<file path="src/rtl/qspi_host_master_pkg.sv">
// Shared definitions for the QSPI host master: opcodes common with the bridge slave,
// FSM state encoding and fixed phase lengths.
package qspi_host_master_pkg;

  localparam logic [7:0] OPC_READ  = 8'hEB;
  localparam logic [7:0] OPC_WRITE = 8'h32;

  localparam int CMD_CYCLES  = 2;
  localparam int ADDR_CYCLES = 8;

  typedef enum logic [3:0] {
    ST_IDLE,
    ST_SETUP,
    ST_CMD,
    ST_ADDR,
    ST_WDATA,
    ST_DUMMY,
    ST_RDATA,
    ST_HOLD,
    ST_GAP
  } state_e;

endpackage

</file>
<file path="src/rtl/qspi_host_sckgen.sv">
// SCK generator: a half-period down-counter that toggles SCK on terminal count and
// flags the clock on which SCK rises, falls, or (while parked low) would have risen.
module qspi_host_sckgen #(
  parameter int CLKDIV = 2
) (
  input  logic clk_i,
  input  logic reset_i,
  input  logic run_i,
  input  logic park_i,
  output logic sck_o,
  output logic rise_stb_o,
  output logic fall_stb_o,
  output logic tc_stb_o
);

  localparam int CW = $clog2(CLKDIV);
  localparam logic [CW-1:0] RELOAD = CW'(CLKDIV - 1);

  logic [CW-1:0] cnt_q, cnt_d;
  logic          sck_q, sck_d;
  logic          tc;

  always_comb begin
    tc         = run_i && (cnt_q == '0);
    rise_stb_o = tc && !sck_q && !park_i;
    fall_stb_o = tc && sck_q;
    cnt_d      = cnt_q;
    sck_d      = sck_q;
    if (!run_i) begin
      // Idle keeps the counter preloaded so the first rise lands one half-period later.
      cnt_d = RELOAD;
      sck_d = 1'b0;
    end else if (tc) begin
      cnt_d = RELOAD;
      sck_d = sck_q ? 1'b0 : !park_i;
    end else begin
      cnt_d = cnt_q - CW'(1);
    end
  end

  always_ff @(posedge clk_i) begin
    if (reset_i) begin
      cnt_q <= RELOAD;
      sck_q <= 1'b0;
    end else begin
      cnt_q <= cnt_d;
      sck_q <= sck_d;
    end
  end

  assign sck_o    = sck_q;
  assign tc_stb_o = tc;

endmodule

</file>
<file path="src/rtl/qspi_host_master.sv">
// Wishbone-classic to quad-SPI host master, mode 0, MSB-first nibbles, one access in flight.
// Optional QSPI_HOST_DYN_DUMMY_EN adds dummy_i[7:0] to set the read dummy count per access.
//
// state | meaning
// IDLE  | waiting for cyc&stb, SCE high, stall low
// SETUP | SCE low, first opcode nibble on the bus, half-period before first rise
// CMD   | opcode nibbles
// ADDR  | 32-bit address nibbles
// WDATA | write data nibbles, master drives
// DUMMY | turnaround cycles, bus released
// RDATA | read nibbles sampled on SCK rise
// HOLD  | SCK low for one half-period before SCE rises (ack here)
// GAP   | SCE high for CS_IDLE clocks, still stalled
module qspi_host_master
  import qspi_host_master_pkg::*;
#(
  parameter int         ADDRBITS     = 26,
  parameter int         DATABITS     = 16,
  parameter int         CLKDIV       = 2,
  parameter int         DUMMY_CYCLES = 8,
  parameter logic [7:0] RD_OPCODE    = OPC_READ,
  parameter logic [7:0] WR_OPCODE    = OPC_WRITE,
  parameter int         CS_IDLE      = 4
) (
  input  logic                clk_i,
  input  logic                reset_i,
  input  logic                wb_cyc_i,
  input  logic                wb_stb_i,
  input  logic                wb_we_i,
  input  logic [ADDRBITS-1:0] wb_adr_i,
  input  logic [DATABITS-1:0] wb_dat_i,
  output logic [DATABITS-1:0] wb_dat_o,
  output logic                wb_ack_o,
  output logic                wb_stall_o,
  output logic                spi_sck_o,
  output logic                spi_sce_o,
  output logic [3:0]          spi_io_o,
  input  logic [3:0]          spi_io_i,
  output logic                spi_io_oe
`ifdef QSPI_HOST_DYN_DUMMY_EN
  ,
  input  logic [7:0]          dummy_i
`endif
);

  localparam int SW        = 8 + 32 + DATABITS;
  localparam int DATA_NIBS = DATABITS / 4;
  localparam int GW        = $clog2(CS_IDLE + 1);

  state_e                state_q, state_d;
  logic [7:0]            nib_q, nib_d;
  logic [SW-1:0]         shift_q, shift_d;
  logic [DATABITS-1:0]   rx_q, rx_d;
  logic [DATABITS-1:0]   dat_q, dat_d;
  logic [GW-1:0]         gap_q, gap_d;
  logic [3:0]            io_q, io_d;
  logic                  we_q, we_d;
  logic                  sce_q, sce_d;
  logic                  oe_q, oe_d;
  logic                  ack_q, ack_d;
  logic                  stall_q, stall_d;
  logic                  cyc_lost_q, cyc_lost_d;
  logic                  accept, run, park;
  logic                  rise_stb, fall_stb, tc_stb;
  logic [7:0]            dummy_len;

  assign accept = (state_q == ST_IDLE) && wb_cyc_i && wb_stb_i && !stall_q;
  assign run    = (state_q != ST_IDLE) && (state_q != ST_GAP);
  assign park   = (state_q == ST_HOLD);

`ifdef QSPI_HOST_DYN_DUMMY_EN
  logic [7:0] dummy_q, dummy_d;

  always_comb begin
    dummy_d = dummy_q;
    if (accept) dummy_d = dummy_i;
  end

  always_ff @(posedge clk_i) begin
    if (reset_i) dummy_q <= 8'(DUMMY_CYCLES);
    else         dummy_q <= dummy_d;
  end

  assign dummy_len = dummy_q;
`else
  assign dummy_len = 8'(DUMMY_CYCLES);
`endif

  qspi_host_sckgen #(.CLKDIV(CLKDIV)) u_sckgen (
    .clk_i      (clk_i),
    .reset_i    (reset_i),
    .run_i      (run),
    .park_i     (park),
    .sck_o      (spi_sck_o),
    .rise_stb_o (rise_stb),
    .fall_stb_o (fall_stb),
    .tc_stb_o   (tc_stb)
  );

  always_comb begin
    state_d    = state_q;
    nib_d      = nib_q;
    shift_d    = shift_q;
    rx_d       = rx_q;
    dat_d      = dat_q;
    gap_d      = gap_q;
    io_d       = io_q;
    we_d       = we_q;
    sce_d      = sce_q;
    oe_d       = oe_q;
    ack_d      = 1'b0;
    stall_d    = stall_q;
    cyc_lost_d = cyc_lost_q | (!wb_cyc_i && (state_q != ST_IDLE));

    case (state_q)
      ST_IDLE: begin
        if (accept) begin
          state_d    = ST_SETUP;
          we_d       = wb_we_i;
          shift_d    = {(wb_we_i ? WR_OPCODE : RD_OPCODE), 32'(wb_adr_i), wb_dat_i};
          io_d       = wb_we_i ? WR_OPCODE[7:4] : RD_OPCODE[7:4];
          sce_d      = 1'b0;
          oe_d       = 1'b1;
          stall_d    = 1'b1;
          cyc_lost_d = 1'b0;
          nib_d      = 8'(CMD_CYCLES - 1);
        end
      end

      ST_SETUP: begin
        if (rise_stb) state_d = ST_CMD;
      end

      ST_CMD, ST_ADDR, ST_WDATA: begin
        if (fall_stb) begin
          shift_d = shift_q << 4;
          io_d    = shift_q[SW-5 -: 4];
          nib_d   = nib_q - 8'd1;
          if (nib_q == '0) begin
            if (state_q == ST_CMD) begin
              state_d = ST_ADDR;
              nib_d   = 8'(ADDR_CYCLES - 1);
            end else if (state_q == ST_WDATA) begin
              state_d = ST_HOLD;
            end else if (we_q) begin
              state_d = ST_WDATA;
              nib_d   = 8'(DATA_NIBS - 1);
            end else begin
              // Release the bus on the last address fall so the slave can turn it around.
              oe_d = 1'b0;
              io_d = 4'h0;
              if (dummy_len == '0) begin
                state_d = ST_RDATA;
                nib_d   = 8'(DATA_NIBS - 1);
              end else begin
                state_d = ST_DUMMY;
                nib_d   = dummy_len - 8'd1;
              end
            end
          end
        end
      end

      ST_DUMMY: begin
        if (fall_stb) begin
          nib_d = nib_q - 8'd1;
          if (nib_q == '0) begin
            state_d = ST_RDATA;
            nib_d   = 8'(DATA_NIBS - 1);
          end
        end
      end

      ST_RDATA: begin
        if (rise_stb) rx_d = (rx_q << 4) | DATABITS'(spi_io_i);
        if (fall_stb) begin
          nib_d = nib_q - 8'd1;
          if (nib_q == '0) state_d = ST_HOLD;
        end
      end

      ST_HOLD: begin
        if (tc_stb) begin
          state_d = ST_GAP;
          sce_d   = 1'b1;
          oe_d    = 1'b0;
          io_d    = 4'h0;
          ack_d   = wb_cyc_i && !cyc_lost_q;
          gap_d   = GW'(CS_IDLE - 1);
          if (!we_q) dat_d = rx_q;
        end
      end

      ST_GAP: begin
        if (gap_q == '0) begin
          state_d = ST_IDLE;
          stall_d = 1'b0;
        end else begin
          gap_d = gap_q - GW'(1);
        end
      end

      default: state_d = ST_IDLE;
    endcase
  end

  always_ff @(posedge clk_i) begin
    if (reset_i) begin
      state_q    <= ST_IDLE;
      nib_q      <= '0;
      shift_q    <= '0;
      rx_q       <= '0;
      dat_q      <= '0;
      gap_q      <= '0;
      io_q       <= '0;
      we_q       <= 1'b0;
      sce_q      <= 1'b1;
      oe_q       <= 1'b0;
      ack_q      <= 1'b0;
      stall_q    <= 1'b0;
      cyc_lost_q <= 1'b0;
    end else begin
      state_q    <= state_d;
      nib_q      <= nib_d;
      shift_q    <= shift_d;
      rx_q       <= rx_d;
      dat_q      <= dat_d;
      gap_q      <= gap_d;
      io_q       <= io_d;
      we_q       <= we_d;
      sce_q      <= sce_d;
      oe_q       <= oe_d;
      ack_q      <= ack_d;
      stall_q    <= stall_d;
      cyc_lost_q <= cyc_lost_d;
    end
  end

  assign wb_dat_o   = dat_q;
  assign wb_ack_o   = ack_q;
  assign wb_stall_o = stall_q;
  assign spi_sce_o  = sce_q;
  assign spi_io_o   = io_q;
  assign spi_io_oe  = oe_q;

endmodule
</file>
<file path="config.mk">
export PLATFORM = ihp-sg13g2
export DESIGN_NAME = qspi_host_master
export DESIGN_NICKNAME = d
export VERILOG_FILES = /design/src/rtl/qspi_host_master_pkg.sv /design/src/rtl/qspi_host_sckgen.sv /design/src/rtl/qspi_host_master.sv
export SDC_FILE = /design/constraint.sdc
export NUM_CORES = 1
export LEC_CHECK = 0
export BUFFER_PORTS_ARGS = -buffer_cell sg13g2_buf_1
export CORE_MARGIN = 30
export CORE_UTILIZATION = 40
export CTS_BUF_LIST = sg13g2_buf_8
export CTS_CLUSTER_SIZE = 5
export DETAILED_ROUTE_END_ITERATION = 16
export PLACE_DENSITY = 0.65
export REMOVE_ABC_BUFFERS = 1
export SLEW_MARGIN = 30
export SYNTH_ARGS = -nofsm -noshare
export SYNTH_HDL_FRONTEND = slang
export SYNTH_SLANG_ARGS = --single-unit
export TNS_END_PERCENT = 1
</file>
<file path="constraint.sdc">
create_clock -name clk_i -period 1.4 [get_ports clk_i]
set_input_delay 0.07 -clock clk_i [delete_from_list [all_inputs] [get_ports clk_i]]
set_output_delay 0.07 -clock clk_i [all_outputs]
set_load 0.03 [all_outputs]
</file>
## After elaboration in Yosys (flattened, before gate mapping)

Index checks and enable logic that the tools add are counted.

| storage, ports and cells | value |
|---|---|
| input port bits | 51 |
| logic and storage cells | 144 |
| register bits after elaboration | 111 |

| operators by class | value |
|---|---|
| reduce and logical (&&, ||, !) cells | 40 |
| add/sub/neg operators | 3 |
| bitwise operators | 7 |
| eq/ne operators | 23 |
| multiplexer cells | 56 |

Operators by type and width:

| cell | number |
|---|---|
| 52-bit 2-to-1 mux | 2 |
| 52-bit case mux with 2 select lines | 1 |
| 4-bit 2-to-1 mux | 19 |
| 8-bit 2-to-1 mux | 8 |
| 8-bit case mux with 4 select lines | 1 |
| 2-bit inequality test, second input constant | 14 |
| 4-bit case mux with 7 select lines | 1 |
| 4-bit by 3-bit equality test with 1-bit output, second input constant | 4 |
| 16-bit by 4-bit OR with 16-bit output | 1 |
| 3-bit AND reduction | 5 |
| 1-bit 2-to-1 mux | 14 |
| 3-bit 2-to-1 mux | 4 |
| 4-bit case mux with 3 select lines | 1 |
| 1-bit logical AND | 10 |
| 10-bit AND reduction | 1 |
| 3-bit OR reduction | 3 |
| 4-bit by 2-bit equality test with 1-bit output, second input constant | 2 |
| 8-bit zero test | 1 |
| 8-bit AND reduction | 1 |
| 2-bit nonzero test | 4 |
| 4-bit nonzero test | 2 |
| 8-bit by 1-bit subtractor with 8-bit output, second input constant | 1 |
| 3-bit case mux with 2 select lines | 1 |
| 1-bit zero test | 5 |
| 17 further kinds | 23 |

## Logic depth before layout (Yosys ltp)

Gate-level depths: netlist of the first run.

| logic depth | value |
|---|---|
| depth after elaboration | 7 |
| depth in mapped cells | 9 |
| mapped depth without buffers | 5 |

## Hierarchy

From an unflattened synthesis of the first run, not the netlist that was laid out.

| unflattened totals | value |
|---|---|
| cells, all modules | 640 |
| area total of the unflattened synthesis | 11067.7 sq um |

By module, submodules not included:

| module | seq. area each (sq um) | area an instance (sq um) | cells each | times used |
|---|---|---|---|---|
| qspi_host_master | 5339.8 | 10868.1 | 628 | 1 |
| qspi_host_sckgen | 98.0 | 199.6 | 12 | 1 |

## Worst setup path after synthesis of the first run

Ideal clock, no wire load.

| path | value |
|---|---|
| kind | reg2reg |
| start | reg stall_q, in the netlist wb_stall_o |
| end | reg shift_q[0] |
| arrival time | 1131 ps |
| cell stages (with the launch flop) | 9 |
| required time | 1278 ps |
| slack | 147 ps |
| period minus slack after synthesis | 1253 ps |
| library setup time | 122 ps |
| cell sequence | dfrbpq_1 nand3b_1 nand3b_1 buf_4 a22oi_1 buf_8 buf_8 mux2_1 nor2_1 |

| on the way | value |
|---|---|
| longest elaborated chain between the ends | 4 |

RTL lines:

| element | line | RTL |
|---|---|---|
| start: declaration | qspi_host_master.sv:61 | `logic stall_q, stall_d;` |
| start signal: assignment | qspi_host_master.sv:234 | `stall_q <= stall_d;` |
| 1-bit zero test | qspi_host_master.sv:67 | `assign accept = (state_q == ST_IDLE) && wb_cyc_i && wb_stb_i && !stall_q;` |
| 1-bit logical AND | qspi_host_master.sv:67 |  |
| 2-bit inequality test (no source line) | - |  |
| 3-bit AND reduction (no source line) | - |  |
| end signal: assignment | qspi_host_master.sv:225 | `shift_q <= shift_d;` |
| end: declaration | qspi_host_master.sv:52 | `logic [SW-1:0] shift_q, shift_d;` |

Every way passes these cells.
A chain may end at the register's enable or synchronous reset.

## Final worst setup path of the first run

| path | value |
|---|---|
| start | reg state_q[2] |
| end | reg dat_q[7], in the netlist wb_dat_o[7] |

| on the way | value |
|---|---|
| longest elaborated chain between the ends | 4 |

RTL lines:

| element | line | RTL |
|---|---|---|
| start: declaration | qspi_host_master.sv:50 | `state_e state_q, state_d;` |
| start signal: assignment | qspi_host_master.sv:223 | `state_q <= state_d;` |
| 4-bit inequality test or 4-bit nonzero test (tied branches) | qspi_host_master.sv:68 | `assign run = (state_q != ST_IDLE) && (state_q != ST_GAP);` |
| 1-bit logical AND | qspi_host_master.sv:68 |  |
| 1-bit logical AND | qspi_host_sckgen.sv:24 | `tc = run_i && (cnt_q == '0);` |
| 3-bit AND reduction (no source line) * | - |  |
| end signal: assignment | qspi_host_master.sv:227 | `dat_q <= dat_d;` |
| end: declaration | qspi_host_master.sv:54 | `logic [DATABITS-1:0] dat_q, dat_d;` |

Every way passes the cells marked *; elsewhere a longest branch is shown, timed or not.

==> flow_summary.json, run 1 <==
{
  "violations": "fanout limit",
  "holdCritPathClass": "primary input to register",
  "stdcell_count": 886,
  "gr-total-overflow": 0,
  "io_buffers": 75,
  "hold_viol_final": 0,
  "holdWs_ns": 0.0161,
  "synth_cell_types": 37,
  "antenna_found_initial": 0,
  "place_area_mm2": 0.0123,
  "setup_tns_ns": 0,
  "final_core_util_pct": 48.1,
  "syn_area_per_cell_um2": 16.9,
  "worstHoldStart": "spi_io_i[3]",
  "yosys.area.top_type": "dfrbpq_1",
  "synth_top_area_share_pct": 50.2,
  "r2r-start": "state_q[2]",
  "cts_buffers": 17,
  "antenna_left": 0,
  "grt_pass1_wl_um": 30200,
  "mostFrequentLayoutCell": "buf_1",
  "drt_pass1_iterations": 4,
  "initial_core_util_pct": 40.6,
  "grt_pass1_vias": 4865,
  "r2r_slack_ns": 0.13,
  "die_y_um": 225,
  "min_path_cells": 3,
  "path_buf_inv": 2,
  "synthCells": 641,
  "cts_tree": "done",
  "crit_cells": 7,
  "place_hpwl_um": 15300,
  "path_max_fanout": 8,
  "rows": 43,
  "p_clk_share_pct": 22.5,
  "nets": 938,
  "maxSlewHeadroom_pct": 90.6,
  "drive_above_1_share_pct": 7.45,
  "die_x_um": 225,
  "layout_common_cells": "buf_1 (131), nand2_1 (126), tiehi (111)",
  "power.density_mw_per_mm2": 563,
  "drv_cap": 0,
  "outcome": "complete, but fails checks",
  "yosys-top-cells-area": "dfrbpq_1 (50%), nand2_1 (8.4%), a21oi_1 (8.2%), mux2_1 (7.4%), nand2b_1 (4.6%)",
  "peakVddDrop_mv": 11.3,
  "postLayoutCellArea_mm2": 0.0128,
  "ys.flop_type": "dfrbpq_1",
  "fmax_mhz": 787,
  "cp_cell_sequence": "buf_1, and3_1, nand3_1, nor2_2, buf_8, nand2_1, a21oi_1",
  "internal-power_mw": 5.94,
  "drv_fanout": 1,
  "fp.coreArea_mm2": 0.0267,
  "combPwrFrac_pct": 13.6,
  "max_slew.worst_pin.slew_ns": 0.236,
  "p_total_mw": 7.23,
  "place_ws_ns": 0.0503,
  "via_count": 4657,
  "ff2ff_path_depth": 7,
  "cts.sinks": 111,
  "crit_path_end_kind": "register",
  "gp_congestion": 0.521,
  "r2r_end": "wb_dat_o[7]",
  "wirelength_um": 19200,
  "setup_violations": 0,
  "critPathSlowestCell": "dfrbpq_2",
  "die_area_mm2": 0.0504,
  "io_pins": 76,
  "hold_end": "rx_q[3]",
  "power_frac_seq_pct": 63.9,
  "grtUsageTotal_pct": 5.09,
  "synth-seq-cells": 111,
  "tap_cells": 0,
  "yosysWarnings": 1,
  "p_leak_nw": 918,
  "insertion_delay_ns": 0.23,
  "drtIter0Drc": 175,
  "via_per_inst": 5.26,
  "cts.path.max_buffers": 2,
  "start_kind": "register",
  "setup_slack_ns": 0.129,
  "critPathKind": "register to register",
  "syn_area_mm2": 0.0108,
  "switching_share_pct": 17.9,
  "cts.clk_slew.worst_paths_ns": 0.03,
  "seq_area_frac_synth_pct": 50.2,
  "grt_max_degree": 17,
  "critPathRequiredTime_ns": 1.50,
  "drc": 0,
  "syn_to_final_growth_pct": 18.6,
  "dpl.cell_count": 860,
  "cp.arrival_ns": 1.37,
  "h-tree-depth": 4,
  "max_stage_delay_ns": 0.23,
  "skew_ns": 0.00328,
  "power.switching_mw": 1.29,
  "period_share_pct": 90.8,
  "cts-root-buf": "buf_8",
  "critPathTopFamily": "simple AND/OR/NAND/NOR gates",
  "routedWlPerCell_um": 21.7,
  "slew_viol_final": 0,
  "diodes": 0,
  "fin_crit_ns": 1.27
}
[how the worst max path moves through the flow]
| stage | startpoint | end | slack, ns |
|---|---|---|---|
| 5_1_grt | wb_stall_o | shift_q[29] | -0.0002 |
| 4_1_cts | state_q[1] | rx_q[1] | 0.03 |
| 6_report | state_q[2] | wb_dat_o[7] | 0.13 |
| 2_1_floorplan | state_q[3] | shift_q[0] | -2.94 |
| 3_3_place_gp | state_q[2] | wb_dat_o[1] | 0.05 |
| 3_5_place_dp | state_q[1] | rx_q[9] | 0.05 |
[layer usage]
| layer | wire length (µm) | vias to the layer above | global-route usage, % |
|---|---|---|---|
| Metal5 | 0 | - | 0 |
| Metal4 | 254 | 0 | 0.136 |
| Metal3 | 8830 | 40 | 8.56 |
| Metal2 | 10100 | 1993 | 12.0 |
| Metal1 | - | 2624 | - |
[layout make-up]
type	instances	area [µm²]
tie cells	111	806
flip-flops and latches	111	5440
clock buffers	17	401
fillers	1589	13800
multi-input cells	461	4570
clock inverters	1	5.44
inverters	20	109
repair buffers	165	1510
[state kept, by name, indices dropped and copies added, names as in the netlist]
name / flops
spi_io_o: 4
we_q: 1
rx_q: 16
state_q: 4
shift_q: 52
u_sckgen.cnt_q: 1
nib_q: 8
wb_ack_o: 1
u_sckgen.sck_o: 1
wb_stall_o: 1
spi_io_oe: 1
wb_dat_o: 16
cyc_lost_q: 1
spi_sce_o: 1
gap_q: 3
[power by group through the flow]
stage | Clock, mW | Combinational [mW] | Sequential (mW)
after floorplan | 0 | 0.750 | 4.68
after global placement | 0 | 0.959 | 4.66
after detailed placement | 0 | 0.967 | 4.67
after CTS | 1.68 | 0.974 | 4.62
after global routing | 1.79 | 1.09 | 4.63
final | 1.62 | 0.985 | 4.62
[synth_stat cells (11+ instances only)]
cell,count
nand2_1,126
buf_1,17
nand3_1,19
a21oi_1,98
nand2b_1,55
buf_2,11
buf_8,17
mux2_1,44
o21ai_1,13
inv_1,20
dfrbpq_1,111
nor2_1,20
[timing repair]
item,in CTS,in global routing
endpoints found under the hold margin,2,0
setup buffers,0,6
resized for setup,0,8
endpoints found under the setup margin,0,70
hold buffers,2,0
[kinds of logic (layout without fill, tap and decap cells)]
kind of cell / count (synthesis) / after routing / share of synthesized area, %
AO/OA/AOI/OAI: 135 / 135 / 12.2
AND/OR/NAND/NOR: 279 / 279 / 22.3
multiplexers: 44 / 44 / 7.38
XOR/XNOR: 3 / 3 / 0.402
other: 1 / 111 / 0.0670
flip-flops: 111 / 111 / 50.2
buffers and inverters: 68 / 203 / 7.46
[worst register-to-register path: stages (launching register included)]
cell and delay [ns]:
dfrbpq_2 0.23, buf_1 0.11, and3_1 0.18, nand3_1 0.14, nor2_2 0.20, buf_8 0.14
nand2_1 0.06, a21oi_1 0.09
(Power assumes the default switching activity.)
==> run 2: changes to the inputs <==
CTS_BUF_LIST = sg13g2_buf_4 sg13g2_buf_8   (was sg13g2_buf_8)
HOLD_SLACK_MARGIN = 0.12   (was default)
==> run 2 against run 1 <==
The run still ends with fanout limit unresolved; register-to-register slack worse by 0.03 ns; count of clock-buffer cells in the layout unchanged; clock skew is 0.00070 ns higher; sequential share of layout area is 2.4 points lower; critical path type is now primary input to register; largest cell class unchanged.
==> flow_summary.json, run 2 (synthesis results as in run 1) <==
{
  "h-tree-depth": 4,
  "critPathTopFamily": "buffers and inverters",
  "cts.path.max_buffers": 2,
  "drc": 0,
  "slew_viol_final": 0,
  "grtUsageTotal_pct": 5.26,
  "cts_tree": "done",
  "drt_pass1_iterations": 4,
  "path_buf_inv": 6,
  "start_kind": "primary input",
  "antenna_found_initial": 0,
  "via_per_inst": 5.23,
  "fp.coreArea_mm2": 0.0267,
  "holdCritPathClass": "primary input to register",
  "io_buffers": 75,
  "power.density_mw_per_mm2": 538,
  "setup_violations": 0,
  "layout_common_cells": "buf_1 (135), nand2_1 (125), tiehi (111)",
  "initial_core_util_pct": 40.6,
  "place_hpwl_um": 15300,
  "grt_pass1_vias": 5067,
  "cts.clk_slew.worst_paths_ns": 0.03,
  "period_share_pct": 94.9,
  "stdcell_count": 934,
  "antenna_left": 0,
  "crit_path_end_kind": "register",
  "gp_congestion": 0.521,
  "setup_tns_ns": 0,
  "grt_max_degree": 17,
  "final_core_util_pct": 51.0,
  "via_count": 4885,
  "path_max_fanout": 8,
  "cp.arrival_ns": 1.43,
  "grt_pass1_wl_um": 31500,
  "io_pins": 76,
  "p_total_mw": 7.32,
  "fin_crit_ns": 1.33,
  "nets": 986,
  "rsz0062_at_grt": "true",
  "critPathKind": "primary input to register",
  "dpl.cell_count": 860,
  "mostFrequentLayoutCell": "buf_1",
  "max_stage_delay_ns": 0.34,
  "wirelength_um": 20000,
  "largest_reg_flops": 52,
  "rows": 43,
  "gr-total-overflow": 0,
  "cts_buffers": 17,
  "skew_ns": 0.00398,
  "fmax_mhz": 753,
  "diodes": 0,
  "tap_cells": 0,
  "critPathRequiredTime_ns": 1.50,
  "insertion_delay_ns": 0.24,
  "drv_cap": 0,
  "drtIter0Drc": 150,
  "die_x_um": 225,
  "top_register": "shift_q",
  "die_y_um": 225,
  "critPathSlowestCell": "dlygate4sd3_1",
  "violations": "fanout limit",
  "drive_above_1_share_pct": 7.60,
  "max_slew.worst_pin.slew_ns": 0.245,
  "syn_to_final_growth_pct": 25.7,
  "cts-root-buf": "buf_8",
  "hold_viol_final": 0,
  "cp_cell_sequence": "dlygate4sd3_1, buf_1, nand3b_1, buf_4, nand3b_1, a22oi_1, buf_8, buf_8, buf_4, nand2_1, a21oi_1",
  "die_area_mm2": 0.0504,
  "p_leak_nw": 888,
  "maxSlewHeadroom_pct": 90.2,
  "peakVddDrop_mv": 16.0,
  "outcome": "complete, but fails checks",
  "routedWlPerCell_um": 21.4,
  "drv_fanout": 1,
  "cts.sinks": 111
}
## run 2: changes by cell type in the layout (fill, tap and decap cells not counted)
cell           previous run  this run
buf_4                     8        10
a21oi_2                   2         4
nand2b_1                 55        54
dlygate4sd3_1             2        44
buf_1                   131       135
nand2_2                   1         2
a21oi_1                  98        96
dfrbpq_2                  3         2
dfrbpq_1                108       109
nand2_1                 126       125
nand2b_2                  0         1
## run 2: path summary, 6_finish.rpt
path / startpoint / to / slack [ns] / cells past startpoint
hold reg to reg: cyc_lost_q / wb_ack_o / 0.27 / 1
setup / recovery: wb_cyc_i / shift_q[4] / 0.07 / 11
setup reg to reg: state_q[0] / wb_dat_o[2] / 0.10 / 7
hold / removal: wb_adr_i[24] / shift_q[40] / 0.13 / 4
## run 2: power by group
group | switching, mW | total [mW] | internal [mW]
Combinational | 0.497 | 1.08 | 0.579
Sequential | 0.0794 | 4.62 | 4.54
Clock | 0.734 | 1.62 | 0.888
Total | 1.31 | 7.32 | 6.01
## run 2: worst reg2reg max path: cells and delay by family (launching register included)
kind	cells	stage delay, ns
AOI/OAI and AO/OA	1	0.10
DFF	1	0.27
and+or+nand+nor	4	0.54
buffers and inverters	2	0.25
## run 2: metal layers
layer,GRT usage (%),wire [µm]
Metal3,8.67,8950
Metal5,0,0
Metal2,12.7,10800
Metal4,0.136,255
## run 2: layout make-up
| type | instances | area (µm²) |
|---|---|---|
| multi-input combinational | 461 | 4590 |
| clock inverter | 1 | 5.44 |
| clock buffer | 17 | 401 |
| inverter | 20 | 109 |
| fill | 1520 | 13100 |
| timing repair buffer | 213 | 2250 |
| sequential | 111 | 5440 |
| tie | 111 | 806 |
## run 2: timing repair
item / CTS / global route
hold buffers: 44 / 0
endpoints found under the hold margin: 45 / 0
setup buffers: 0 / 12
setup endpoints to repair: 0 / 70
gates resized for setup: 0 / 15
## run 2: stage by stage
step                worst slack (ns)  hold slack [ns]  instance area (µm²)
floorplan                      -2.94            0.123                10900
global placement              0.0540            0.239                12300
detailed placement            0.0503            0.244                12300
CTS                           0.0231            0.124                13400
global route                 -0.0167            0.143                13600
finish                        0.0714            0.133                13600
